**config.mk**
```make
export PLATFORM = ihp-sg13g2
export DESIGN_NAME = prog_counter_flat
export DESIGN_NICKNAME = d
export VERILOG_FILES = /design/src/rtl/prog_counter_if.sv /design/src/rtl/prog_counter.sv /design/src/flat_wrapper.sv
export SDC_FILE = /design/constraint.sdc
export NUM_CORES = 1
export LEC_CHECK = 0
export BUFFER_PORTS_ARGS = -buffer_cell sg13g2_buf_2
export CAP_MARGIN = 20
export CORE_MARGIN = 24
export CORE_UTILIZATION = 45
export CTS_BUF_LIST = sg13g2_buf_4 sg13g2_buf_8
export DETAILED_ROUTE_END_ITERATION = 10
export GPL_TIMING_DRIVEN = 0
export PLACE_DENSITY = 0.75
export SYNTH_ARGS = -nofsm -noshare
export SYNTH_HDL_FRONTEND = slang
export SYNTH_SLANG_ARGS = --single-unit
```
**constraint.sdc**
```tcl
create_clock -name clk -period 2 [get_ports clk]
set_input_delay 0.2 -clock clk [delete_from_list [all_inputs] [get_ports clk]]
set_output_delay 0.2 -clock clk [all_outputs]
set_load 0.02 [all_outputs]
```
**src/rtl/prog_counter_if.sv**
```systemverilog
// Control/status bundle for prog_counter. Capture signals exist only when
// PROG_COUNTER_CAPTURE_EN is defined.
interface prog_counter_if #(
  parameter int unsigned WIDTH   = 8,
  parameter int unsigned PRESC_W = 4
);
  logic               enable;
  logic               clear;
  logic               load;
  logic [WIDTH-1:0]   load_value;
  logic               dir;
  logic [1:0]         mode;
  logic [WIDTH-1:0]   limit;
  logic [PRESC_W-1:0] prescale;
  logic [WIDTH-1:0]   count;
  logic               tc;
  logic               event_sticky;
  logic               done;
`ifdef PROG_COUNTER_CAPTURE_EN
  logic               capture;
  logic [WIDTH-1:0]   capture_value;
  logic               capture_valid;
`endif

  modport master (
    output enable, clear, load, load_value, dir, mode, limit, prescale,
`ifdef PROG_COUNTER_CAPTURE_EN
    output capture,
    input  capture_value, capture_valid,
`endif
    input  count, tc, event_sticky, done
  );

  modport slave (
    input  enable, clear, load, load_value, dir, mode, limit, prescale,
`ifdef PROG_COUNTER_CAPTURE_EN
    input  capture,
    output capture_value, capture_valid,
`endif
    output count, tc, event_sticky, done
  );
endinterface

```
**src/rtl/prog_counter.sv**
```systemverilog
// Programmable up/down counter with prescaler, runtime limit and wrap/saturate/one-shot
// terminal modes. Define PROG_COUNTER_CAPTURE_EN to add the count-capture port group.
module prog_counter #(
  parameter int unsigned WIDTH     = 8,
  parameter int unsigned PRESC_W   = 4,
  parameter int          RST_LIMIT = 2**WIDTH - 1
) (
  input logic             clk,
  input logic             rst,
  prog_counter_if.slave   bus
);

  if (WIDTH < 2 || PRESC_W < 1 || RST_LIMIT < 0) begin : g_param_check
    $error("prog_counter: illegal parameter values");
  end

  typedef enum logic [1:0] {StRun, StSat, StDone} state_e;

  state_e             state_q, state_d;
  logic [WIDTH-1:0]   count_q, count_d;
  logic [PRESC_W-1:0] psc_q, psc_d;
  logic               tc_q, tc_d;
  logic               sticky_q, sticky_d;
  logic               sat_up_q, sat_up_d;

  logic             tick, at_term, mode_sat, mode_one;
  logic [WIDTH-1:0] step_val, end_val, wrap_val;

  assign tick     = bus.enable && (psc_q == bus.prescale);
  assign at_term  = bus.dir ? (count_q >= bus.limit) : (count_q == '0);
  assign mode_sat = (bus.mode == 2'b01);
  assign mode_one = (bus.mode == 2'b10);
  assign step_val = bus.dir ? count_q + 1'b1 : count_q - 1'b1;
  assign end_val  = bus.dir ? bus.limit : '0;
  assign wrap_val = bus.dir ? '0 : bus.limit;

  always_ff @(posedge clk) begin
    if (rst) begin
      state_q  <= StRun;
      count_q  <= '0;
      psc_q    <= '0;
      tc_q     <= 1'b0;
      sticky_q <= 1'b0;
      sat_up_q <= 1'b0;
    end else begin
      state_q  <= state_d;
      count_q  <= count_d;
      psc_q    <= psc_d;
      tc_q     <= tc_d;
      sticky_q <= sticky_d;
      sat_up_q <= sat_up_d;
    end
  end

  always_comb begin
    state_d  = state_q;
    count_d  = count_q;
    psc_d    = psc_q;
    tc_d     = 1'b0;
    sticky_d = sticky_q;
    sat_up_d = sat_up_q;
    if (bus.clear) begin
      state_d  = StRun;
      count_d  = '0;
      psc_d    = '0;
      sticky_d = 1'b0;
    end else if (bus.load) begin
      state_d = StRun;
      count_d = bus.load_value;
      psc_d   = '0;
    end else begin
      // psc wraps naturally when prescale was lowered below it
      if (bus.enable) psc_d = tick ? '0 : psc_q + 1'b1;
      unique case (state_q)
        StRun: begin
          if (tick) begin
            if (at_term) begin
              tc_d     = 1'b1;
              sticky_d = 1'b1;
              if (mode_sat) begin
                count_d  = end_val;
                state_d  = StSat;
                sat_up_d = bus.dir;
              end else if (mode_one) begin
                count_d = end_val;
                state_d = StDone;
              end else begin
                count_d = wrap_val;
              end
            end else begin
              count_d = step_val;
            end
          end
        end
        StSat: begin
          if (!mode_sat) begin
            state_d = StRun;
          end else if (tick && (bus.dir != sat_up_q)) begin
            count_d = step_val;
            state_d = StRun;
          end
        end
        StDone:  ;
        default: state_d = StRun;
      endcase
    end
  end

  always_comb begin
    bus.count        = count_q;
    bus.tc           = tc_q;
    bus.event_sticky = sticky_q;
    bus.done         = (state_q == StDone);
  end

`ifdef PROG_COUNTER_CAPTURE_EN
  logic [WIDTH-1:0] cap_val_q;
  logic             cap_vld_q;

  // Captures the pre-update count; unaffected by clear
  always_ff @(posedge clk) begin
    if (rst) begin
      cap_val_q <= '0;
      cap_vld_q <= 1'b0;
    end else begin
      cap_vld_q <= bus.capture;
      if (bus.capture) cap_val_q <= count_q;
    end
  end

  always_comb begin
    bus.capture_value = cap_val_q;
    bus.capture_valid = cap_vld_q;
  end
`endif

endmodule

```
**src/flat_wrapper.sv**
```systemverilog
// flat-port wrapper written by rule: the top's interface ports become plain ports
module prog_counter_flat 
#(
  parameter int unsigned WIDTH     = 8,
  parameter int unsigned PRESC_W   = 4,
  parameter int          RST_LIMIT = 2**WIDTH - 1
)
  (clk, rst, bus_enable, bus_clear, bus_load, bus_load_value, bus_dir, bus_mode, bus_limit, bus_prescale, bus_count, bus_tc, bus_event_sticky, bus_done);
  prog_counter_if #(.WIDTH(WIDTH), .PRESC_W(PRESC_W)) bus_i ();
  input logic clk;
  input logic rst;
  input wire logic [$bits(bus_i.enable)-1:0] bus_enable;
  input wire logic [$bits(bus_i.clear)-1:0] bus_clear;
  input wire logic [$bits(bus_i.load)-1:0] bus_load;
  input wire logic [$bits(bus_i.load_value)-1:0] bus_load_value;
  input wire logic [$bits(bus_i.dir)-1:0] bus_dir;
  input wire logic [$bits(bus_i.mode)-1:0] bus_mode;
  input wire logic [$bits(bus_i.limit)-1:0] bus_limit;
  input wire logic [$bits(bus_i.prescale)-1:0] bus_prescale;
  output wire logic [$bits(bus_i.count)-1:0] bus_count;
  output wire logic [$bits(bus_i.tc)-1:0] bus_tc;
  output wire logic [$bits(bus_i.event_sticky)-1:0] bus_event_sticky;
  output wire logic [$bits(bus_i.done)-1:0] bus_done;
  assign bus_i.enable = bus_enable;
  assign bus_i.clear = bus_clear;
  assign bus_i.load = bus_load;
  assign bus_i.load_value = bus_load_value;
  assign bus_i.dir = bus_dir;
  assign bus_i.mode = bus_mode;
  assign bus_i.limit = bus_limit;
  assign bus_i.prescale = bus_prescale;
  assign bus_count = bus_i.count;
  assign bus_tc = bus_i.tc;
  assign bus_event_sticky = bus_i.event_sticky;
  assign bus_done = bus_i.done;
  prog_counter #(.WIDTH(WIDTH), .PRESC_W(PRESC_W), .RST_LIMIT(RST_LIMIT)) u_core (.clk(clk), .rst(rst), .bus(bus_i));
endmodule
```
==> flow_summary.yaml, run 1 <==
die:
  pin_count: 39
  taps: 0
  coreArea_um2: 5910
  initial_core_util_pct: 47.1
  rows: 20
  die_y_um: 127
  die_x_um: 127
  die_area_um2: 16000
clock_tree:
  cts_htree_levels: 2
  numCtsBuffers: 5
  clock_latency_ns: 0.19
  cts.sink_count: 17
  cts_setup_buffers: 0
  cts_buffer_depth: 2
  cts_tree: "built"
  cts_resized: 0
  root_buffer: "buf_4"
  cts.clk_slew.worst_paths_ns: 0.04
  hold_buffers: 0
sta:
  whs_ns: 0.213
  fin_crit_ns: 1.83
  fanout_violations: 0
  relSlewSlack_pct: 83.8
  setup-tns-final_ns: 0
  worst_pin_slew_ns: 0.407
  hold_violations: 0
  fmax_mhz: 546
  rsz0062_at_grt: "no"
  setup_viol: 0
  final_max_slew_viol_count: 0
  final.period_utilization_pct: 91.6
  fin_skew_ns: 0.00356
drt:
  drc: 0
  ant_nets: 0
  metal4_length_um: 387
  wl_mm: 6.37
  dr_wl_metal3_mm: 2.81
  viasPerCell: 5.80
  drt_iter0_drc: 125
  vias: 1565
  wl_per_cell_um: 23.6
  dr.pass1.iters: 6
  metal2_length_mm: 3.18
synth:
  syn_avg_cell_area_um2: 14.1
  ys_ff_latch: 17
  yosys_warnings: 1
  synth_area_um2: 2780
  yosys.area.top_type_share_pct: 29.9
  yosysTopAreaCell: "dfrbpq_1"
  seq_area_frac_synth_pct: 29.9
  synth_cell_types: 34
  synthCells: 198
  ys_top_cells_by_area: "dfrbpq_1 (30%), nor2_1 (5.2%), xnor2_1 (5.2%), o21ai_1 (4.9%), xor2_1 (4.7%)"
setup_path:
  end_kind: "flop"
  arrival_ns: 1.88
  worst_ep_required_time_ns: 2.04
  slowest_stage: "a22oi_1"
  crit_type: "reg -> reg"
  path_cells: "buf_16 > buf_1 > nor4_2 > nand3b_1 > a22oi_1 > a21o_2 > buf_8 > mux2_1 > a221oi_1"
  critPathMaxFanout: 8
  max_stage_delay_ns: 0.26
  worstSetupStartpointType: "flop"
power:
  combPwrFrac_pct: 21.1
  power_frac_seq_pct: 56.7
  power.density_nw_per_um2: 245
  irDropWorstVdd_uv: 2460
  power_frac_clock_pct: 22.1
  swShare_pct: 22.0
  leakage_uw: 0.172
  p_sw_uw: 183
  intPower_uw: 651
layout:
  nNetsFinal: 297
  drive_above_1_share_pct: 20.4
  stdcell_area_um2: 3410
  n_antenna_cell: 0
  syn2layout_area_growth_pct: 22.4
placement:
  place.gp.congestion: 0.500
  placed_area_um2: 3320
  io_buffers: 38
  hpwlAfterDp_mm: 5.15
global_route:
  grt_antenna_before_repair: 0
  track_usage_pct: 5.67
  overflow: 0
  grt_max_degree: 9
  grt_pass1_vias: 1614
  grt_pass1_wl_mm: 10.1
outcome:
  status: "complete, no violations"
min_path:
  hold_path_class: "in -> reg"
flow_run:
  cap_violations: 0
cell usage in the layout, fill, tap and decap left out, types with 3 or more instances in the layout:
master	Yosys	final
tiehi	1	17
a21o_1	4	4
nor3_1	4	4
nand4_1	10	10
nand2_1	11	11
inv_1	7	10
nand2b_1	13	13
nor2_1	20	20
nor2b_1	7	7
a21oi_1	8	8
xor2_1	9	9
buf_1	5	15
nand3_1	13	13
buf_2	2	40
buf_4	2	7
xnor2_1	10	10
dfrbpq_1	17	17
a221oi_1	6	6
nor4_1	3	3
o21ai_1	15	15
mux2_1	5	5
a22oi_1	3	3
and2_1	6	6
registers in the layout, summed over array words and instances, names as in the netlist:
register	cells
u_core.bus.event_sticky	1
u_core.psc_q	4
u_core.bus.tc	1
u_core.state_q	2
u_core.sat_up_q	1
u_core.bus.count	8
routing by layer:
metal | share of wire [%] | vias up | track usage, %
Metal5 | 0 | - | 0
Metal3 | 44 | 49 | 8.89
Metal4 | 6.1 | 0 | 0
Metal2 | 50 | 679 | 14.4
Metal1 | - | 837 | -
power by group through the flow:
stage                     clock (µW)  sequential (µW)  combinational (µW)
after floorplan                    0              482                 115
after global placement             0              478                 168
after detailed placement           0              479                 174
after CTS                        191              473                 174
after global routing             210              473                 192
final                            185              473                 176
synthesized netlist by cell type:
cell and count:
or3_2 1, tiehi 1, and2_1 6, nor4_2 1, buf_8 2, nor2_1 20, a21oi_1 8, a21o_2 1
nor4_1 3, buf_1 5, dfrbpq_1 17, a22oi_1 3, or2_1 2, buf_16 2, and3_1 2, inv_1 7
buf_2 2, nor3_1 4, nand3_1 13, a21o_1 4, and4_1 2, mux2_2 1, xor2_1 9, nand3b_1 2
buf_4 2, nor2b_1 7, xnor2_1 10, nand2b_1 13, nand4_1 10, or3_1 1, o21ai_1 15, a221oi_1 6
mux2_1 5, nand2_1 11
cells by family after synthesis:
logic type	after synthesis	synth area share, %
compound gates	37	14.1
xor+xnor	19	9.91
buf+inv	20	9.32
flops	17	29.9
mux	6	3.98
other cells	1	0.261
simple gates	98	32.5
final timing paths:
path / start / end / slack, ns / cells past startpoint
setup reg to reg: u_core.bus.count[0] / u_core.bus.count[0] / 0.17 / 9
setup / recovery: u_core.bus.count[0] / u_core.bus.count[0] / 0.17 / 9
hold / removal: bus_mode[1] / u_core.state_q[1] / 0.21 / 3
hold reg to reg: u_core.bus.event_sticky / u_core.bus.event_sticky / 0.29 / 2
critical path, delay by kind of cell, from the launching register on:
kind,cells,cell delay (ns)
AO/OA/AOI/OAI,3,0.56
AND/OR/NAND/NOR,2,0.42
buffers and inverters,3,0.33
flip-flops,1,0.21
multiplexers,1,0.16
metrics by stage:
| stage | power [µW] | utilization (%) | setup slack, ns | instances |
|---|---|---|---|---|
| floorplan | 597 | - | 0.548 | 214 |
| global placement | 646 | 54.8 | 0.410 | 252 |
| detailed placement | 652 | 56.1 | 0.204 | 262 |
| CTS | 838 | 57.6 | 0.184 | 270 |
| global route | 875 | 57.6 | 0.0648 | 270 |
| finish | 834 | 57.6 | 0.167 | 270 |
final cells by class:
class                           count  area, µm²
Clock inverter                      3       16.3
Tie cell                           17        123
Clock buffer                        5       72.6
Timing Repair Buffer               48        417
Fill cell                         356       2510
Buffer                             13        221
Multi-Input combinational cell    160       1680
Sequential cell                    17        833
Inverter                            7       38.1
No activity file was read; power rests on OpenSTA's default activity.
==> run 2, diff against run 1 <==
- BUFFER_PORTS_ARGS: -buffer_cell sg13g2_buf_2 -> not set
- DONT_BUFFER_PORTS: not set -> 1
- GPL_TIMING_DRIVEN: 0 -> not set
- PLACE_DENSITY: 0.75 -> 0.67
==> run 2 against run 1 <==
  * Power down 5.7%
  * Utilization down 9.6 points
  * Highest routed layer unchanged
  * Clock-buffer cell count unchanged
  * Global-route usage down 0.48 points
  * Critical endpoint unchanged
  * Critical path type unchanged
  * Clock skew up 0.0025 ns
  * Largest cell class unchanged
  * Non-clock buffer count down 51
==> flow_summary.yaml, run 2 (same netlist as run 1, synthesis figures left out) <==
power:
  p_sw_uw: 168
  power_frac_clock_pct: 23.9
  leakage_uw: 0.200
  power_frac_seq_pct: 60.8
  power.density_nw_per_um2: 277
  combPwrFrac_pct: 15.2
  power.total_uw: 787
  intPower_uw: 619
  swShare_pct: 21.3
  irDropWorstVdd_uv: 1470
clock_tree:
  cts.sink_count: 17
  cts_resized: 0
  clock_latency_ns: 0.19
  hold_buffers: 0
  cts.clk_slew.worst_paths_ns: 0.04
  cts_setup_buffers: 0
  root_buffer: "buf_4"
  numCtsBuffers: 5
  cts_buffer_depth: 2
  cts_tree: "built"
  cts_htree_levels: 2
layout:
  drive_above_1_share_pct: 4.11
  syn2layout_area_growth_pct: 2.02
  layout_common_cells: "nor2_1 (20), dfrbpq_1 (17), tiehi (17)"
  fillers: 372
  largest_register_ff_count: 8
  n_antenna_cell: 0
  final_common_cell: "nor2_1"
  nNetsFinal: 246
sta:
  fin_skew_ns: 0.00602
  relSlewSlack_pct: 84.5
  fanout_violations: 0
  worst_pin_slew_ns: 0.388
  fmax_mhz: 639
  hold_violations: 0
  rsz0062_at_grt: "no"
  setup_viol: 0
  final_max_slew_viol_count: 0
  fin_crit_ns: 1.56
  final.period_utilization_pct: 78.2
  setup-tns-final_ns: 0
setup_path:
  end_kind: "flop"
  r2r_end: "u_core.bus.count[0]"
  r2r_slack_ns: 0.44
  crit_type: "reg -> reg"
  r2r_start: "u_core.bus.count[3]"
  arrival_ns: 1.62
  worst_ep_required_time_ns: 2.05
  r2r_cells: 7
  worstSetupStartpointType: "flop"
  critPathMaxFanout: 8
drt:
  dr.pass1.iters: 4
  vias: 1372
  dr_wl_metal3_mm: 2.58
  wl_mm: 5.89
  metal4_length_um: 142
  wl_per_cell_um: 26.9
  drt_iter0_drc: 108
  dr.max_layer_used: "Metal4"
  metal2_length_mm: 3.17
  viasPerCell: 6.26
  ant_nets: 0
  drc: 0
global_route:
  grt_pass1_vias: 1354
  overflow: 0
  track_usage_pct: 5.19
  grt_max_degree: 14
  grt_pass1_wl_mm: 8.97
  grt_antenna_before_repair: 0
outcome:
  status: "complete, no violations"
min_path:
  whs_path_depth: 2
  hold_end: "u_core.state_q[1]"
  worstHoldStart: "bus_mode[1]"
  hold_path_class: "in -> reg"
die:
  initial_core_util_pct: 47.1
  pin_count: 39
  rows: 20
  taps: 0
  coreArea_um2: 5910
  die_y_um: 127
  die_area_um2: 16000
  die_x_um: 127
placement:
  hpwlAfterDp_mm: 4.70
  io_buffers: 0
  place.gp.congestion: 0.499
flow_run:
  cap_violations: 0
run 2: cell types whose count changed in the layout (fill, tap and decap cells not counted), sizes merged:
cell	change
buf	-51
run 2: how the worst max path moves through the flow:
stage	start	endpoint	slack [ns]
floorplan	u_core.bus.count[0]	u_core.bus.count[0]	0.55
CTS	u_core.bus.count[1]	u_core.bus.count[0]	0.43
global route	u_core.bus.count[2]	u_core.bus.count[0]	0.30
global placement	u_core.bus.count[3]	u_core.bus.count[0]	0.47
finish	u_core.bus.count[3]	u_core.bus.count[0]	0.44
detailed placement	u_core.bus.count[2]	u_core.bus.count[0]	0.45
run 2: metal layers:
layer	track usage [%]	up-vias
Metal3	7.91	26
Metal5	0	-
Metal2	13.5	615
Metal4	0.0294	0
Metal1	-	731
run 2: per-stage QoR:
| stage | setup slack [ns] | utilization, % | cell area [µm²] | instances | hold WS, ns |
|---|---|---|---|---|---|
| after CTS | 0.429 | 48.0 | 2840 | 219 | 0.133 |
| after global placement | 0.472 | 46.5 | 2750 | 211 | 0.332 |
| after floorplan | 0.548 | - | 2900 | 214 | 0.316 |
| after detailed placement | 0.448 | 46.5 | 2750 | 211 | 0.334 |
| after global routing | 0.303 | 48.0 | 2840 | 219 | 0.143 |
| final | 0.435 | 48.0 | 2840 | 219 | 0.138 |
run 2: worst max-delay path, cell delays in order (launching register included):
cell,delay [ns]
dfrbpq_1,0.27
buf_1,0.19
inv_1,0.10
a221oi_1,0.16
a21o_1,0.19
a21o_2,0.21
mux2_1,0.19
a221oi_1,0.12
run 2: power groups by stage:
stage / Sequential [µW] / Clock (µW) / Combinational (µW)
6_report: 478 / 188 / 120
5_1_grt: 479 / 208 / 133
4_1_cts: 479 / 195 / 119
3_5_place_dp: 484 / 0 / 118
3_3_place_gp: 484 / 0 / 119
2_1_floorplan: 482 / 0 / 115
run 2: cell type report:
class	count	area, µm²	area share, %
multi-input cells	160	1680	59.3
flip-flops and latches	17	833	29.3
tie cells	17	123	4.35
clock buffers	5	72.6	2.56
repair buffers	10	72.6	2.56
inverters	7	38.1	1.34
clock inverters	3	16.3	0.575
==> run 3, diff against run 2 <==
- clock period: 2 -> 1.5 ns (I/O delays scaled with it)
==> run 3 against run 2 <==
  * Global-route usage rose by 0.083 points
  * Die area did not move
  * Sequential cell count did not move
  * Utilization rose by 1.7 points
  * Register-to-register slack got worse by 0.33 ns
  * Wire length rose by 2.2%
  * Final area rose by 3.6%
  * Cell count rose by 5.9%
  * First-iteration DRC count fell by 14%
  * Sequential power rose by 32%
  * Combinational power rose by 48%
==> flow_summary.yaml, run 3 (same netlist as run 1, synthesis figures left out) <==
setup_path:
  slowest_stage: "nor4_1"
  worstSetupStartpointType: "flop"
  worst_ep_required_time_ns: 1.55
  critPathMaxFanout: 8
  cp_top_family: "compound AO/OA/AOI/OAI gates"
  path_cells: "nor4_1 > nand3b_1 > a22oi_1 > a21o_2 > mux2_1 > a221oi_1"
  r2r_slack_ns: 0.11
  crit_type: "reg -> reg"
  end_kind: "flop"
  crit_buf_inv: 0
  arrival_ns: 1.44
  max_stage_delay_ns: 0.25
drt:
  dr.pass1.iters: 4
  vias: 1416
  ant_nets: 0
  drc: 0
  drt_iter0_drc: 93
  wl_per_cell_um: 26.0
  viasPerCell: 6.10
  wl_mm: 6.02
layout:
  n_antenna_cell: 0
  fillers: 378
  drive_above_1_share_pct: 4.31
  layout_common_cells: "buf_1 (22), nor2_1 (20), dfrbpq_1 (17), tiehi (17), o21ai_1 (15)"
  stdcell_area_um2: 2940
  nNetsFinal: 259
  final_common_cell: "buf_1"
  syn2layout_area_growth_pct: 5.67
  largest_register_ff_count: 8
sta:
  setup_viol: 0
  fmax_mhz: 719
  fin_crit_ns: 1.39
  relSlewSlack_pct: 86.2
  rsz0062_at_grt: "no"
  final_max_slew_viol_count: 0
  hold_violations: 0
  setup-tns-final_ns: 0
  fanout_violations: 0
  final.period_utilization_pct: 92.7
  worst_pin_slew_ns: 0.346
  fin_skew_ns: 0.00224
flow_run:
  cap_violations: 0
die:
  rows: 20
  taps: 0
  die_y_um: 127
  die_area_um2: 16000
  initial_core_util_pct: 47.1
  coreArea_um2: 5910
  die_x_um: 127
  pin_count: 39
clock_tree:
  cts.sink_count: 17
  clock_latency_ns: 0.19
  root_buffer: "buf_4"
  cts_resized: 0
  numCtsBuffers: 5
  cts_htree_levels: 2
  cts.clk_slew.worst_paths_ns: 0.04
  cts_buffer_depth: 2
  cts_tree: "built"
global_route:
  overflow: 0
  grt_max_degree: 14
  grt_pass1_vias: 1381
  grt_antenna_before_repair: 0
  grt_pass1_wl_mm: 9.10
  track_usage_pct: 5.27
power:
  irDropWorstVdd_uv: 2350
  power.density_nw_per_um2: 359
  leakage_uw: 0.192
  power.total_uw: 1050
outcome:
  status: "complete, no violations"
placement:
  place.gp.congestion: 0.499
  hpwlAfterDp_mm: 4.86
  placed_area_um2: 2840
  io_buffers: 0
min_path:
  hold_path_class: "in -> reg"
## run 3: cell types whose count changed in the layout (fill, tap and decap cells not counted), sizes merged
| cell | previous run | this run |
|---|---|---|
| buf | 15 | 28 |
## run 3: power by group
group / switching (µW) / internal [µW]
sequential: 7.45 / 624
clock: 116 / 128
combinational: 99.6 / 78.2
total: 223 / 831
## run 3: layer usage
layer | vias to the layer above | wire, µm | GRT usage (%)
Metal5 | - | 29 | 0
Metal4 | 3 | 147 | 0
Metal3 | 30 | 2640 | 8.40
Metal2 | 625 | 3200 | 13.2
Metal1 | 758 | - | -
## run 3: worst paths after layout
kind / end / startpoint / cells past startpoint
max: u_core.bus.count[0] / u_core.bus.count[3] / 6
max reg2reg: u_core.bus.count[0] / u_core.bus.count[3] / 6
min reg2reg: u_core.bus.count[0] / u_core.bus.count[0] / 2
min: u_core.state_q[1] / bus_mode[1] / 2
## run 3: final cells by class
type / instances / area, µm² / share of cell area [%]
timing repair buffer: 23 / 174 / 5.92
sequential: 17 / 833 / 28.3
multi-input combinational: 160 / 1680 / 57.2
clock inverter: 3 / 16.3 / 0.555
clock buffer: 5 / 72.6 / 2.47
inverter: 7 / 38.1 / 1.30
tie: 17 / 123 / 4.19
## run 3: per-stage QoR
| step | utilization, % | hold slack (ns) | worst slack [ns] | std cells |
|---|---|---|---|---|
| 2_1_floorplan | - | 0.266 | 0.0477 | 214 |
| 3_3_place_gp | 48.0 | 0.278 | 0.130 | 223 |
| 3_5_place_dp | 48.0 | 0.287 | 0.116 | 223 |
| 4_1_cts | 49.5 | 0.0819 | 0.102 | 231 |
| 5_1_grt | 49.7 | 0.0837 | 0.00856 | 232 |
| 6_report | 49.7 | 0.0933 | 0.109 | 232 |
## run 3: what timing repair did
item | 4_1_cts | 5_1_grt
setup endpoints to repair | 0 | 2
hold buffers | 0 | 0
setup buffers | 0 | 1
